### config.mk
export PLATFORM = asap7
export DESIGN_NAME = stroke_line_drawer_flat
export DESIGN_NICKNAME = d
export VERILOG_FILES = /design/src/rtl/stroke_line_drawer_if.sv /design/src/rtl/stroke_line_drawer.sv /design/src/flat_wrapper.sv
export SDC_FILE = /design/constraint.sdc
export NUM_CORES = 1
export LEC_CHECK = 0
export ABC_CLOCK_PERIOD_IN_PS = 2250
export BUFFER_PORTS_ARGS = -buffer_cell BUFx2_ASAP7_75t_R
export CELL_PAD_IN_SITES_DETAIL_PLACEMENT = 1
export CELL_PAD_IN_SITES_GLOBAL_PLACEMENT = 2
export CORE_MARGIN = 2.5
export CORE_UTILIZATION = 46
export CORNER = TC
export DETAILED_ROUTE_END_ITERATION = 8
export PLACE_DENSITY = 0.93
export SYNTH_ARGS = -nofsm -noshare
export SYNTH_HDL_FRONTEND = slang
export SYNTH_SLANG_ARGS = --single-unit
### constraint.sdc
# times in ps, capacitances in fF
create_clock -name CLOCK_50 -period 2250 [get_ports CLOCK_50]
set_clock_uncertainty 20 [all_clocks]
set_input_delay 112.5 -clock CLOCK_50 [delete_from_list [all_inputs] [get_ports CLOCK_50]]
set_output_delay 112.5 -clock CLOCK_50 [all_outputs]
set_load 2 [all_outputs]
### src/rtl/stroke_line_drawer_if.sv
// Point-in / pixel-out bundle for the stroke line drawer.
// slave = the drawer itself, master = whatever feeds points and consumes pixels.
interface stroke_line_drawer_if;
    logic [10:0] point_x;
    logic [10:0] point_y;
    logic        point_valid;
    logic        pen_down;
    logic        point_ready;
    logic [10:0] x;
    logic [10:0] y;
    logic        pixel_write;
    logic        busy;

    modport slave (
        input  point_x, point_y, point_valid, pen_down,
        output point_ready, x, y, pixel_write, busy
    );

    modport master (
        output point_x, point_y, point_valid, pen_down,
        input  point_ready, x, y, pixel_write, busy
    );
endinterface

### src/rtl/stroke_line_drawer.sv
// Joins successive cursor points with Bresenham lines, one pixel per clock.
// Pen-up points only move the anchor; pen-down points draw from the anchor.
module stroke_line_drawer #(
    parameter int X_MAX = 639,
    parameter int Y_MAX = 479
) (
    input logic                  CLOCK_50,
    input logic                  reset_n,
    stroke_line_drawer_if.slave  bus
);
    localparam logic [1:0] IDLE  = 2'd0;
    localparam logic [1:0] SETUP = 2'd1;
    localparam logic [1:0] DRAW  = 2'd2;

    localparam logic [10:0] XM = X_MAX[10:0];
    localparam logic [10:0] YM = Y_MAX[10:0];

    logic [1:0]         state;
    logic [10:0]        ax, ay;         // anchor (last accepted point)
    logic               anchor_valid;
    logic [10:0]        x0, y0;         // line start
    logic [10:0]        x1, y1;         // line end
    logic [10:0]        cx, cy;         // current pixel, doubles as the x/y output
    logic               pw;
    logic               sx, sy;         // 1 = step +1, 0 = step -1
    logic signed [12:0] dx, dy, err;

    logic               accept;
    logic [10:0]        nx, ny;
    logic signed [12:0] ddx, ddy, adx, ady;
    logic signed [13:0] e2;
    logic               step_x, step_y;
    logic signed [12:0] err_nx;

    assign accept = bus.point_valid && (state == IDLE);

    assign bus.point_ready = (state == IDLE);
    assign bus.busy        = (state != IDLE);
    assign bus.x           = cx;
    assign bus.y           = cy;
    assign bus.pixel_write = pw;

    // Clamp the incoming point and derive line setup terms and the per-pixel step.
    always_comb begin
        nx     = (bus.point_x > XM) ? XM : bus.point_x;
        ny     = (bus.point_y > YM) ? YM : bus.point_y;
        ddx    = $signed({2'b00, x1}) - $signed({2'b00, x0});
        ddy    = $signed({2'b00, y1}) - $signed({2'b00, y0});
        adx    = ddx[12] ? -ddx : ddx;
        ady    = ddy[12] ? -ddy : ddy;
        e2     = {err, 1'b0};
        step_x = (e2 >= $signed({dy[12], dy}));
        step_y = (e2 <= $signed({dx[12], dx}));
        err_nx = err + (step_x ? dy : 13'sd0) + (step_y ? dx : 13'sd0);
    end

    // Control FSM, anchor tracking and the Bresenham walk.
    always_ff @(posedge CLOCK_50 or negedge reset_n) begin
        if (!reset_n) begin
            state        <= IDLE;
            ax           <= '0;
            ay           <= '0;
            anchor_valid <= 1'b0;
            x0           <= '0;
            y0           <= '0;
            x1           <= '0;
            y1           <= '0;
            cx           <= '0;
            cy           <= '0;
            pw           <= 1'b0;
            sx           <= 1'b0;
            sy           <= 1'b0;
            dx           <= '0;
            dy           <= '0;
            err          <= '0;
        end else begin
            case (state)
                IDLE: begin
                    pw <= 1'b0;
                    if (accept) begin
                        ax           <= nx;
                        ay           <= ny;
                        anchor_valid <= 1'b1;
                        if (bus.pen_down) begin
                            // With no previous point the stroke starts where it ends.
                            x0    <= anchor_valid ? ax : nx;
                            y0    <= anchor_valid ? ay : ny;
                            x1    <= nx;
                            y1    <= ny;
                            state <= SETUP;
                        end
                    end
                end
                SETUP: begin
                    dx    <= adx;
                    dy    <= -ady;
                    err   <= adx - ady;
                    sx    <= (x0 < x1);
                    sy    <= (y0 < y1);
                    cx    <= x0;
                    cy    <= y0;
                    pw    <= 1'b1;
                    state <= DRAW;
                end
                DRAW: begin
                    if (cx == x1 && cy == y1) begin
                        pw    <= 1'b0;
                        state <= IDLE;
                    end else begin
                        if (step_x) cx <= sx ? cx + 11'd1 : cx - 11'd1;
                        if (step_y) cy <= sy ? cy + 11'd1 : cy - 11'd1;
                        err <= err_nx;
                        pw  <= 1'b1;
                    end
                end
                default: begin
                    pw    <= 1'b0;
                    state <= IDLE;
                end
            endcase
        end
    end
endmodule
### src/flat_wrapper.sv
// flat-port wrapper written by rule: the top's interface ports become plain ports
module stroke_line_drawer_flat 
#(
    parameter int X_MAX = 639,
    parameter int Y_MAX = 479
)
  (CLOCK_50, reset_n, bus_point_x, bus_point_y, bus_point_valid, bus_pen_down, bus_point_ready, bus_x, bus_y, bus_pixel_write, bus_busy);
  stroke_line_drawer_if bus_i ();
  input logic CLOCK_50;
  input logic reset_n;
  input wire logic [$bits(bus_i.point_x)-1:0] bus_point_x;
  input wire logic [$bits(bus_i.point_y)-1:0] bus_point_y;
  input wire logic [$bits(bus_i.point_valid)-1:0] bus_point_valid;
  input wire logic [$bits(bus_i.pen_down)-1:0] bus_pen_down;
  output wire logic [$bits(bus_i.point_ready)-1:0] bus_point_ready;
  output wire logic [$bits(bus_i.x)-1:0] bus_x;
  output wire logic [$bits(bus_i.y)-1:0] bus_y;
  output wire logic [$bits(bus_i.pixel_write)-1:0] bus_pixel_write;
  output wire logic [$bits(bus_i.busy)-1:0] bus_busy;
  assign bus_i.point_x = bus_point_x;
  assign bus_i.point_y = bus_point_y;
  assign bus_i.point_valid = bus_point_valid;
  assign bus_i.pen_down = bus_pen_down;
  assign bus_point_ready = bus_i.point_ready;
  assign bus_x = bus_i.x;
  assign bus_y = bus_i.y;
  assign bus_pixel_write = bus_i.pixel_write;
  assign bus_busy = bus_i.busy;
  stroke_line_drawer #(.X_MAX(X_MAX), .Y_MAX(Y_MAX)) u_core (.CLOCK_50(CLOCK_50), .reset_n(reset_n), .bus(bus_i));
endmodule
==> After elaboration in Yosys (flattened, before gate mapping) <==
Cells that the tools add are included.
{ "classes": {"div": 0, "add_sub_neg": 12, "n_mul": 0, "reduce_logical": 11, "bitwise_logic": 0, "n_shift": 0, "n_eq_ne": 10, "muxes": 24, "n_lt_le_gt_ge": 6} }
{ "ops": {"columns": ["cell", "n"], "rows": [
  ["2-to-1 mux 11 bit", 10],
  ["2-to-1 mux 13 bit", 5],
  ["case mux 11 bit (2 select lines)", 2],
  ["negator 13 bit", 3],
  ["adder 13 bit", 2],
  ["case mux 13 bit (2 select lines)", 1],
  ["subtractor 11 x 11 -> 12 bit", 2],
  ["adder 11 x 1 -> 11 bit (second input constant)", 2],
  ["equality test 11 bit", 2],
  ["less-than comparator 11 bit", 2],
  ["subtractor 11 x 1 -> 11 bit (second input constant)", 2],
  [">= comparator 14 x 13 -> 1 bit", 1],
  ["<= comparator 14 x 13 -> 1 bit", 1],
  ["subtractor 13 bit", 1],
  ["AND reduction 3 bit", 4],
  ["greater-than comparator 11 x 10 -> 1 bit (second input constant)", 1],
  ["greater-than comparator 11 x 9 -> 1 bit (second input constant)", 1],
  ["inequality test 2 x 1 -> 1 bit (second input constant)", 4],
  ["2-to-1 mux 2 bit", 3],
  ["case mux 2 bit (3 select lines)", 1],
  ["inequality test 2 bit (second input constant)", 2],
  ["AND reduction 2 bit", 2],
  ["nonzero test 2 bit", 2],
  ["equality test 2 x 1 -> 1 bit (second input constant)", 1],
  ["5 further kinds", 6]
]} }
{ "totals": {"memories": 0, "in_bits": 26, "reg_bits": 133, "latch_bits": 0, "rom_bits": 0, "mem_bits_rw": 0, "output_inout_bits": 25, "elab_cells": 79} }

==> Depth between registers and ports, before layout <==
Gate-level depths: netlist (run 1).
{ "logic_depth": {"depth_word": 6, "depth_mapped": 26, "mapped_depth_nobuf": 25} }

==> Worst setup path after synthesis (run 1) <==
No wires, ideal clock.
{ "synth_path": {"path_type": "register to register", "startpoint": "reg u_core.err[1]", "endpoint": "reg u_core.err[11]", "path_stages_with_launch": 26, "setup_time_ps": 19.0, "period_less_slack_ps": 825.4, "arrival_ps": 786.4, "required_time_ps": 2211.0, "setup_slack_ps": 1424.6, "n_path_buf": 1, "path_cell_list": "DFFASRHQNx1 -> INVx1 -> AO22x1 -> AOI21x1 -> OA222x2 -> OA21x2 -> OA222x2 -> OA31x2 -> AO21x1 -> BUFx2 -> OR2x2 -> FAx1 -> NAND2x1 -> FAx1 -> INVx1 -> MAJx2 -> MAJx2 -> MAJx2 -> MAJx2 -> MAJx2 -> MAJx2 -> MAJx2 -> MAJx2 -> XNOR2x2 -> AO21x1 -> AO211x2"} }
{ "synth_between": {"elab_chain_len": 6, "word_cells_on_any_way": 8, "classes_between": "add/sub (2); order compare (2); mux (4)"} }
{ "synth_lines": {"columns": ["element", "line", "text"], "rows": [
  ["start, declared", "stroke_line_drawer.sv:26", "logic signed [12:0] dx, dy, err;"],
  ["start signal, assigned", "stroke_line_drawer.sv:97", "err <= adx - ady;"],
  ["start signal, assigned", "stroke_line_drawer.sv:112", "err <= err_nx;"],
  [">= comparator 14 x 13 -> 1 bit", "stroke_line_drawer.sv:52", "step_x = (e2 >= $signed({dy[12], dy}));"],
  ["2-to-1 mux 13 bit", "stroke_line_drawer.sv:54", "err_nx = err + (step_x ? dy : 13'sd0) + (step_y ? dx : 13'sd0);"],
  ["adder 13 bit", "stroke_line_drawer.sv:54", null],
  ["adder 13 bit (*)", "stroke_line_drawer.sv:54", null],
  ["2-to-1 mux 13 bit (*)", "stroke_line_drawer.sv:106", "if (cx == x1 && cy == y1) begin"],
  ["case mux 13 bit (2 select lines) (*)", "stroke_line_drawer.sv:77", "case (state)"]
]} }
Mark *: on every way between the ends. The rest lies on a longest branch, timed or not. The select of a mux whose other input is x is not followed.
A chain may end at the register's enable or synchronous reset.

==> Worst setup path after layout (run 1) <==
Same ends and word-level chain as after synthesis.

==> key figures, run 1 <==
Run status
  – Status: complete, no violations

Setup path
  – Crit path required time: 2296 ps
  – CP arrival: 942 ps
  – WP depth: 24
  – Worst path buffer plus inverter count: 3
  – Setup crit end kind: flip-flop
  – Most used cell, CP: MAJx2
  – Worst-case reg-to-reg path depth: 24
  – Worst setup path class: flip-flop to flip-flop
  – Max FO, Critical Path: 12
  – CP max stage delay: 78 ps
  – Startpoint types: flip-flop
  – Critical path's slowest cell: DFFASRHQNx1
  – CP cell instances: INVx1 -> AO22x1 -> AOI21x1 -> OA222x2 -> OA21x2 -> OA222x2 -> OA31x2 -> AO21x1 -> OR2x2 -> FAx1 -> INVx1 -> FAx1 -> INVx1 -> MAJx2 -> MAJx2 -> MAJx2 -> MAJx2 -> MAJx2 -> MAJx2 -> MAJx2 -> MAJx2 -> XNOR2x2 -> AO21x1 -> AO211x2
  – CP top delay family: adder cells

Detailed routing
  – Vias: 10,647
  – # DRC: 0
  – Antenna viol nets, final: 0
  – DR iter-0 viols: 281
  – Top layer in use: M5
  – DR WL/cell: 2.38 um
  – DRT Wirelength: 3370 um
  – Wire length on M3: 1760 um
  – Routed wl M4: 227 um
  – M2 wire length: 1330 um
  – DRT Pass-1 Iters: 4
  – Vias per Instance: 7.51

Timing
  – Minimum clock period: 896 ps
  – Worst slew margin: 0.250
  – Setup violators final: 0
  – Period utilisation layout: 0.398
  – Sum Neg Setup Slack: 0 ps
  – Worst-Margin Slew: 240 ps
  – Final Max Tran Viols: 0
  – RSZ-0062 raised after global routing: no
  – Fmax: 1120 MHz
  – Hold Violations, Final: 0

Clock network
  – Post-CTS Setup Inserts: 0
  – TritonCTS buffer count: 17
  – Hold buffers post-CTS: 0
  – Insertion delay to the later sink of the worst-skew pair: 88 ps
  – CTS sink count: 121
  – Clock transition at path regs: 15 ps
  – CTS tree: done
  – Clock Tree Root: BUFx4
  – CTS Buffer Depth: 2
  – Post_cts resized: 0
  – H-tree lvl count: 4

GRT
  – Total grt overflow: 0
  – Gr usage total: 0.0763
  – First-pass GRT wire length: 5280 um
  – Largest net degree at the start of global routing: 72
  – Vias in the first global route: 9,891

Final layout
  – Inserted Diodes: 0
  – Share of layout cells above drive strength 1: 0.358
  – Layout overhead on the synthesized area: 9.47%
  – NumNets Final: 1,326
  – Final non-filler cell total: 1,417
  – Filler cell count: 2,195
  – Final Core Density: 0.513

Floorplanning
  – I/O pin cnt: 51
  – # rows: 66
  – Core area: 322 um2
  – Initial Util: 0.469
  – Die width: 23.1 um
  – Die Y: 23.1 um
  – Die area: 535 um2

Min path
  – Hold crit path type: primary input to asynchronous set/reset pin

Yosys
  – Synth Instances: 1,130
  – Yosys synthesis warning count: 1
  – Cell variety after synth: 51
  – Ys flop type: DFFASRHQNx1
  – FF+latch count, synth: 121
  – Synth Area per Inst: 0.134 um2
  – Seq/Total Area, Yosys: 0.303
  – Synth async-reset ratio: 1.00
  – Synthesized area: 151 um2

Placed design
  – Placed cells: 1,385
  – GP Congestion: 0.566
  – Buffers on Ports: 50
  – Post-DP HPWL: 2650 um

Flow run
  – Max cap viols: 0
## per-stage QoR
step / hold slack [ps] / setup slack, ps / area, um2
final: 41.7 / 1354 / 165
after global routing: 40.8 / 1322 / 165
after CTS: 42.6 / 1354 / 165
after detailed placement: 47.0 / 1360 / 160
after global placement: 44.6 / 1374 / 160
after floorplan: 41.6 / 1425 / 156
## synthesized netlist by cell type (all sizes together), types with 5 or more instances
cell / number / area [um2]
AOI21: 33 / 3.85
AO21: 91 / 7.96
OA31: 5 / 1.09
OA211: 48 / 5.60
OAI22: 5 / 0.729
AO211: 6 / 1.40
NOR2: 39 / 3.41
OR4: 12 / 1.22
AOI22: 7 / 1.02
FA: 28 / 5.72
AO22: 12 / 1.57
NAND2: 90 / 7.93
OA21: 78 / 7.96
AND3: 24 / 2.10
AO31: 5 / 1.17
XNOR2: 90 / 14.5
OR2: 34 / 2.97
OAI21: 16 / 1.87
AND2: 42 / 3.79
OR3: 47 / 4.11
DFFASRHQN: 121 / 45.9
MAJ: 33 / 4.34
INV: 140 / 6.20
BUF: 53 / 4.55
AND4: 16 / 1.65
AO221: 9 / 1.31
XOR2: 21 / 3.38
## cell usage in the layout (no fill, tap or decap), types with 5 or more instances in the layout
cell type / n
OA31x2: 5
AOI22x1: 7
OA211x2: 48
DFFASRHQNx1: 121
NOR2x1: 39
TIEHIx1: 121
AND4x1: 15
INVx1: 136
FAx1: 28
XOR2x2: 20
AO22x1: 12
AND2x2: 40
OAI22x1: 5
OR4x1: 12
AO221x1: 9
BUFx2: 50
XNOR2x2: 85
MAJx2: 32
NAND2x1: 89
AO211x2: 6
OR3x1: 47
XNOR2x1: 5
OAI21x1: 16
BUFx10: 17
BUFx3: 7
AO21x1: 91
AOI21x1: 33
OA21x2: 78
AND3x1: 24
AO31x2: 5
OR2x2: 34
## final cells by class
type                            count  area (um2)  area share
Inverter                          140        6.20      0.0374
Timing Repair Buffer               56        4.18      0.0253
Tap cell                          132        3.85      0.0233
Tie cell                          121        5.29      0.0320
Multi-Input combinational cell    815        94.5       0.571
Clock inverter                     10        1.41     0.00855
Clock buffer                       22        4.17      0.0252
Sequential cell                   121        45.9       0.277
## registers in the layout, summed over array words and instances (netlist names)
signal,count
u_core.x0,10
u_core.y0,9
u_core.x1,10
u_core.bus.pixel_write,1
u_core.dy,12
u_core.sy,1
u_core.state,2
u_core.ax,10
u_core.sx,1
u_core.anchor_valid,1
u_core.bus.y,11
u_core.bus.x,11
u_core.y1,9
u_core.ay,9
u_core.err,13
u_core.dx,11
## metal layers
metal | global-route usage | up-vias
M2 | 0.170 | 6199
M7 | 0 | -
M5 | 0.0131 | 0
M1 | - | 3951
M6 | 0 | 0
M4 | 0.0203 | 55
M3 | 0.163 | 442
## cells by family (layout without fill, tap and decap cells)
family / count (synthesis) / count (layout) / share of synthesized area
xor gates and xnor gates: 111 / 111 / 0.118
buffers and inverters: 193 / 228 / 0.0711
adders and majority gates: 61 / 61 / 0.0665
and+or+nand+nor: 312 / 312 / 0.188
other: 1 / 121 / 0.000289
AOI/OAI and AO/OA: 331 / 331 / 0.253
DFF: 121 / 121 / 0.303
## path summary, 6_finish.rpt
path / slack (ps) / from / endpoint
max: 1354 / u_core.err[1]$_DFFE_PN0P_ / u_core.err[11]$_DFFE_PN0P_
min: 42 / reset_n / u_core.ax[4]$_DFFE_PN0P_
max reg2reg: 1354 / u_core.err[1]$_DFFE_PN0P_ / u_core.err[11]$_DFFE_PN0P_
min reg2reg: 47 / u_core.dy[1]$_DFFE_PN0P_ / u_core.dy[1]$_DFFE_PN0P_
max in group asynchronous: 2003 / reset_n / u_core.bus.y[10]$_DFFE_PN0P_
min in group CLOCK_50: 47 / u_core.dy[1]$_DFFE_PN0P_ / u_core.dy[1]$_DFFE_PN0P_
## worst register-to-register path, stage by stage, from the launching register on
cell	delay, ps
DFFASRHQNx1	78
INVx1	26
AO22x1	33
AOI21x1	14
OA222x2	34
OA21x2	22
OA222x2	34
OA31x2	33
AO21x1	64
OR2x2	45
FAx1	71
INVx1	26
FAx1	36
INVx1	17
MAJx2	30
MAJx2	32
MAJx2	30
MAJx2	31
MAJx2	30
MAJx2	31
MAJx2	30
MAJx2	29
XNOR2x2	32
AO21x1	21
AO211x2	27
Power of run 1 is not shown: default switching activity piles up to over one toggle a cycle in this logic, so the estimate is an artifact.
==> inputs of run 2 (changes only) <==
ABC_AREA = 1   (was unset)
ABC_CLOCK_PERIOD_IN_PS = 740   (was 2250)
CORE_UTILIZATION = 38   (was 46)
PLACE_DENSITY = 0.85   (was 0.93)
clock period = 740 ps   (was 2250 ps; I/O delays follow)
==> key figures, run 2 <==
Clock network
  – TritonCTS buffer count: 17
  – Clock Tree Root: BUFx4
  – Clock transition at path regs: 15 ps
  – H-tree lvl count: 4
  – CTS Buffer Depth: 2
  – CTS tree: done
  – CTS sink count: 121
  – Insertion delay to the later sink of the worst-skew pair: 91 ps

Setup path
  – Worst-case reg-to-reg path depth: 27
  – CP arrival: 743 ps
  – Max FO, Critical Path: 10
  – Setup crit end kind: flip-flop
  – Worst setup path class: flip-flop to flip-flop
  – Crit path required time: 789 ps
  – Worst reg-to-reg setup slack: 46 ps
  – Startpoint types: flip-flop
  – RR Endpoint: u_core.err[12]$_DFFE_PN0P_
  – RR Startpoint: u_core.err[11]$_DFFE_PN0P_

Timing
  – Final Max Tran Viols: 0
  – Worst-Margin Slew: 203 ps
  – RSZ-0062 raised after global routing: no
  – Setup violators final: 0
  – Hold Violations, Final: 0
  – Fmax: 1440 MHz
  – WHS: 8.48 ps
  – Period utilisation layout: 0.938
  – Worst slew margin: 0.367
  – Sum Neg Setup Slack: 0 ps
  – Minimum clock period: 694 ps

Min path
  – Hold crit path type: primary input to flip-flop
  – Worst Hold Depth: 6
  – Hold_sp: bus_point_x[3]
  – Worst Hold End: u_core.x1[3]$_DFFE_PN0P_

Yosys
  – Most numerous cell in the Yosys netlist: NOR2x1
  – Ys flop type: DFFASRHQNx1
  – Commonest cells in the netlist: 189 x NOR2x1, 171 x INVx1, 166 x AO21x1
  – Synth Area per Inst: 0.126 um2
  – Synth Instances: 1,234
  – Synthesized area: 155 um2
  – Ranking of synthesized cells by area: DFFASRHQNx1 30%, NOR2x1 11%, AO21x1 9.4%
  – Synth async-reset ratio: 1.00
  – Dominant cell type by area after synthesis: DFFASRHQNx1
  – FF+latch count, synth: 121
  – Seq/Total Area, Yosys: 0.296
  – Cell variety after synth: 40
  – Post-synth top area share: 0.296
  – Yosys synthesis warning count: 1

Final layout
  – Storage cell area: 45.9 um2
  – Area of the multi-input gates: 97.2 um2
  – Top reg by flops: u_core.err
  – Final Core Density: 0.445
  – Final non-filler cell total: 1,650
  – Most frequent cells in the layout: 189 x NOR2x1, 170 x INVx1, 166 x AO21x1
  – Max FFs per register: 13
  – Regs by FF count: u_core.err x13, u_core.dy x12
  – Layout overhead on the synthesized area: 15.5%
  – Share of layout cells above drive strength 1: 0.300
  – Inserted Diodes: 0
  – Filler cell count: 2,666
  – Commonest non-fill, non-tap cell in the layout: NOR2x1
  – NumNets Final: 1,543

Detailed routing
  – Antenna viol nets, final: 0
  – Vias per Instance: 6.73
  – DR WL/cell: 2.25 um
  – DRT Pass-1 Iters: 4
  – DRT Wirelength: 3720 um
  – DR iter-0 viols: 217
  – Vias: 11,104
  – # DRC: 0

GRT
  – Vias in the first global route: 10,845
  – Total grt overflow: 0
  – Gr usage total: 0.0718
  – First-pass GRT wire length: 5840 um
  – Largest net degree at the start of global routing: 115

Floorplanning
  – I/O pin cnt: 51
  – Initial Util: 0.385
  – Die Y: 25.2 um
  – # rows: 74
  – Die width: 25.2 um
  – Die area: 635 um2
  – Core area: 402 um2

Flow run
  – Max cap viols: 0

Run status
  – Status: complete, no violations

Placed design
  – GP Congestion: 0.602
  – Buffers on Ports: 50
  – Placed cells: 1,528
  – Post-DP HPWL: 2830 um
[run 2: cell count changes after synthesis, sizes merged, moves of 40 or more]
cell and change:
AO21 +75, INV +46, NOR2 +162, OA21 -43, OA211 -40, OAI21 +43, XNOR2 -53, XOR2 +50
[run 2: logic make-up (layout without fill, tap and decap cells)]
group                    after synthesis  count (layout)  synth area share
AO/OA/AOI/OAI                        363             363             0.244
XOR/XNOR                             108             108             0.112
adder cells (fa/ha/maj)               37              37            0.0445
buffers and inverters                230             378            0.0768
flip-flops                           121             121             0.296
other                                  1             121          0.000282
AND/OR/NAND/NOR                      374             374             0.226
[run 2: layer usage]
| metal | part of all wire | vias to the layer above | GRT usage | routed length (um) |
|---|---|---|---|---|
| M1 | - | 4294 | - | - |
| M2 | 0.40 | 6413 | 0.155 | 1480 |
| M3 | 0.52 | 337 | 0.152 | 1930 |
| M4 | 0.063 | 60 | 0.0225 | 234 |
| M5 | 0.020 | 0 | 0.0176 | 73 |
| M6 | 0 | 0 | 0 | 0 |
| M7 | 0 | - | 0 | 0 |
[run 2: repair_timing]
item,4_1_cts,5_1_grt
hold buffers,87,0
resized for setup,0,1
setup endpoints to repair,0,1
setup buffers,0,1
hold endpoints to repair,179,0
[run 2: final cells by class]
class	instances	share of cell area
Clock buffer	25	0.0265
Clock inverter	7	0.00358
Inverter	186	0.0467
Multi-Input combinational cell	882	0.543
Sequential cell	121	0.256
Tap cell	148	0.0241
Tie cell	121	0.0296
Timing Repair Buffer	160	0.0704
[run 2: stage by stage]
stage          worst slack (ps)  area, um2
2_1_floorplan              29.6        160
3_3_place_gp               39.9        167
3_5_place_dp               26.9        167
4_1_cts                    32.4        178
5_1_grt                    7.23        179
6_report                   45.7        179
[run 2: critical path, cell delays in order, from the launching register on]
cell	delay, ps
DFFASRHQNx1	81
AO21x1	31
AND2x2	24
AND3x1	30
AND5x1	40
AOI21x1	12
NAND2x1	20
OAI21x1	18
BUFx3	32
NOR2x1	21
FAx1	52
INVx1	23
NAND2x1	17
OA21x2	25
INVx1	9
OAI22x1	16
INVx1	14
AOI21x1	18
NOR2x1	12
INVx1	11
AOI21x1	12
AO21x1	28
NAND2x1	17
OA21x2	25
OAI21x1	12
AOI21x1	16
AOI21x1	17
AOI21x1	13
[run 2: how the worst max path moves through the flow]
stage,end,cells past startpoint,from,slack (ps)
global placement,u_core.err[12]$_DFFE_PN0P_,28,u_core.dy[11]$_DFFE_PN0P_,40
CTS,u_core.err[12]$_DFFE_PN0P_,28,u_core.dy[11]$_DFFE_PN0P_,32
finish,u_core.err[12]$_DFFE_PN0P_,27,u_core.err[11]$_DFFE_PN0P_,46
detailed placement,u_core.err[12]$_DFFE_PN0P_,28,u_core.dy[11]$_DFFE_PN0P_,27
global route,u_core.err[12]$_DFFE_PN0P_,29,u_core.dx[2]$_DFFE_PN0P_,7
floorplan,u_core.err[12]$_DFFE_PN0P_,28,u_core.dy[11]$_DFFE_PN0P_,30
Power of run 2 is left out for the same reason.
==> inputs of run 3 (changes only) <==
CELL_PAD_IN_SITES_DETAIL_PLACEMENT = 0   (was 1)
CELL_PAD_IN_SITES_GLOBAL_PLACEMENT = 1   (was 2)
CORE_UTILIZATION = 45   (was 38)
PLACE_DENSITY = 0.84   (was 0.85)
==> key figures, run 3 (synthesis results as in run 2) <==
Run status
  – Status: complete, no violations

Final layout
  – Commonest non-fill, non-tap cell in the layout: NOR2x1
  – Max FFs per register: 13
  – Area of the multi-input gates: 97.2 um2
  – NumNets Final: 1,517
  – Share of layout cells above drive strength 1: 0.287
  – Storage cell area: 45.9 um2
  – Regs by FF count: u_core.err x13, u_core.dy x12
  – Top reg by flops: u_core.err
  – Most frequent cells in the layout: 189 x NOR2x1, 170 x INVx1, 166 x AO21x1
  – Layout overhead on the synthesized area: 13.7%
  – Inserted Diodes: 0
  – Filler cell count: 1,826

Timing
  – Worst slew margin: 0.305
  – Sum Neg Setup Slack: 0 ps
  – Hold Violations, Final: 0
  – Worst-Margin Slew: 222 ps
  – Final Max Tran Viols: 0
  – Setup violators final: 0
  – Minimum clock period: 702 ps
  – Period utilisation layout: 0.948
  – Fmax: 1430 MHz
  – RSZ-0062 raised after global routing: no

Detailed routing
  – M2 wire length: 1250 um
  – DRT Wirelength: 3210 um
  – Wire length on M3: 1620 um
  – # DRC: 0
  – Antenna viol nets, final: 0
  – DR WL/cell: 2.00 um
  – Routed wl M4: 300 um
  – DRT Pass-1 Iters: 3
  – Vias: 11,022
  – DR iter-0 viols: 281
  – Vias per Instance: 6.85

GRT
  – Gr usage total: 0.0711
  – Total grt overflow: 0
  – Largest net degree at the start of global routing: 76
  – First-pass GRT wire length: 5210 um
  – Vias in the first global route: 10,155

Clock network
  – CTS sink count: 121
  – Clock transition at path regs: 15 ps
  – CTS tree: done
  – H-tree lvl count: 4
  – Insertion delay to the later sink of the worst-skew pair: 86 ps
  – TritonCTS buffer count: 17
  – Clock Tree Root: BUFx4
  – CTS Buffer Depth: 2

Min path
  – Worst Hold Depth: 5
  – Hold_sp: bus_point_y[9]
  – Worst Hold End: u_core.y0[5]$_DFFE_PN0P_
  – Hold crit path type: primary input to flip-flop

Floorplanning
  – Core area: 334 um2
  – Die area: 555 um2
  – Initial Util: 0.464
  – Die Y: 23.6 um
  – Die width: 23.6 um
  – I/O pin cnt: 51
  – # rows: 67

Setup path
  – Worst setup path class: flip-flop to flip-flop
  – Startpoint types: flip-flop
  – Worst-case reg-to-reg path depth: 23
  – RR Endpoint: u_core.err[7]$_DFFE_PN0P_
  – CP arrival: 745 ps
  – Max FO, Critical Path: 9
  – Worst reg-to-reg setup slack: 38 ps
  – Setup crit end kind: flip-flop
  – RR Startpoint: u_core.y1[0]$_DFFE_PN0P_
  – Crit path required time: 784 ps

Placed design
  – GP Congestion: 0.561
  – Buffers on Ports: 50
  – Post-DP HPWL: 2540 um

Flow run
  – Max cap viols: 0
==> run 3: changes by cell type in the layout (fill, tap and decap cells not counted), sizes merged <==
cell,before,now
BUF,185,158
==> run 3: worst max-delay path, cell delays in order, from the launching register on <==
cell and delay [ps]:
DFFASRHQNx1 74, INVx1 19, NOR2x1 16, FAx1 55, INVx1 33, OAI21x1 26, AOI21x1 19, OR3x1 30
OA211x2 37, FAx1 31, INVx2 38, NAND2x1 25, XOR2x2 34, FAx1 37, INVx1 21, FAx1 24
INVx1 19, OAI21x1 14, OAI21x1 21, INVx1 19, OAI21x1 16, AOI21x1 17, OAI21x1 15, AOI21x1 13
==> run 3: timing repair <==
item                                   CTS  global route
setup buffers                            0             2
endpoints found under the hold margin  102             3
gates resized for setup                  0             2
hold buffers                            62             1
setup endpoints to repair                0             1
==> run 3: metal layers <==
layer | GRT usage | vias up | part of all wire
M3 | 0.147 | 518 | 0.51
M2 | 0.162 | 6215 | 0.39
M5 | 0.0111 | 0 | 0.014
M7 | 0 | - | 0
M4 | 0.0227 | 48 | 0.093
M1 | - | 4241 | -
M6 | 0 | 0 | 0
==> run 3: cell type report <==
type | count | area share
inverters | 186 | 0.0475
flip-flops and latches | 121 | 0.260
clock buffers | 24 | 0.0267
multi-input cells | 882 | 0.552
repair buffers | 134 | 0.0582
clock inverters | 7 | 0.00364
well taps | 134 | 0.0222
tie cells | 121 | 0.0300
==> run 3: how the worst max path moves through the flow <==
| stage | startpoint | end | slack (ps) | depth (start not counted) |
|---|---|---|---|---|
| after global routing | u_core.dy[11]$_DFFE_PN0P_ | u_core.err[12]$_DFFE_PN0P_ | 4 | 28 |
| after CTS | u_core.dy[11]$_DFFE_PN0P_ | u_core.err[12]$_DFFE_PN0P_ | 32 | 28 |
| after global placement | u_core.dy[11]$_DFFE_PN0P_ | u_core.err[12]$_DFFE_PN0P_ | 39 | 28 |
| final | u_core.y1[0]$_DFFE_PN0P_ | u_core.err[7]$_DFFE_PN0P_ | 38 | 23 |
| after floorplan | u_core.dy[11]$_DFFE_PN0P_ | u_core.err[12]$_DFFE_PN0P_ | 30 | 28 |
| after detailed placement | u_core.dy[11]$_DFFE_PN0P_ | u_core.err[12]$_DFFE_PN0P_ | 30 | 28 |
==> run 3: stage by stage <==
step	utilization	hold WS, ps	setup WS, ps	cells	area [um2]
after floorplan	-	-4.16	29.6	1354	160
after global placement	0.497	37.8	39.4	1512	166
after detailed placement	0.497	38.7	29.8	1512	166
after CTS	0.526	0.406	32.4	1605	176
after global routing	0.528	3.41	3.75	1609	176
final	0.528	6.48	38.5	1609	176
Power of run 3 is left out for the same reason.
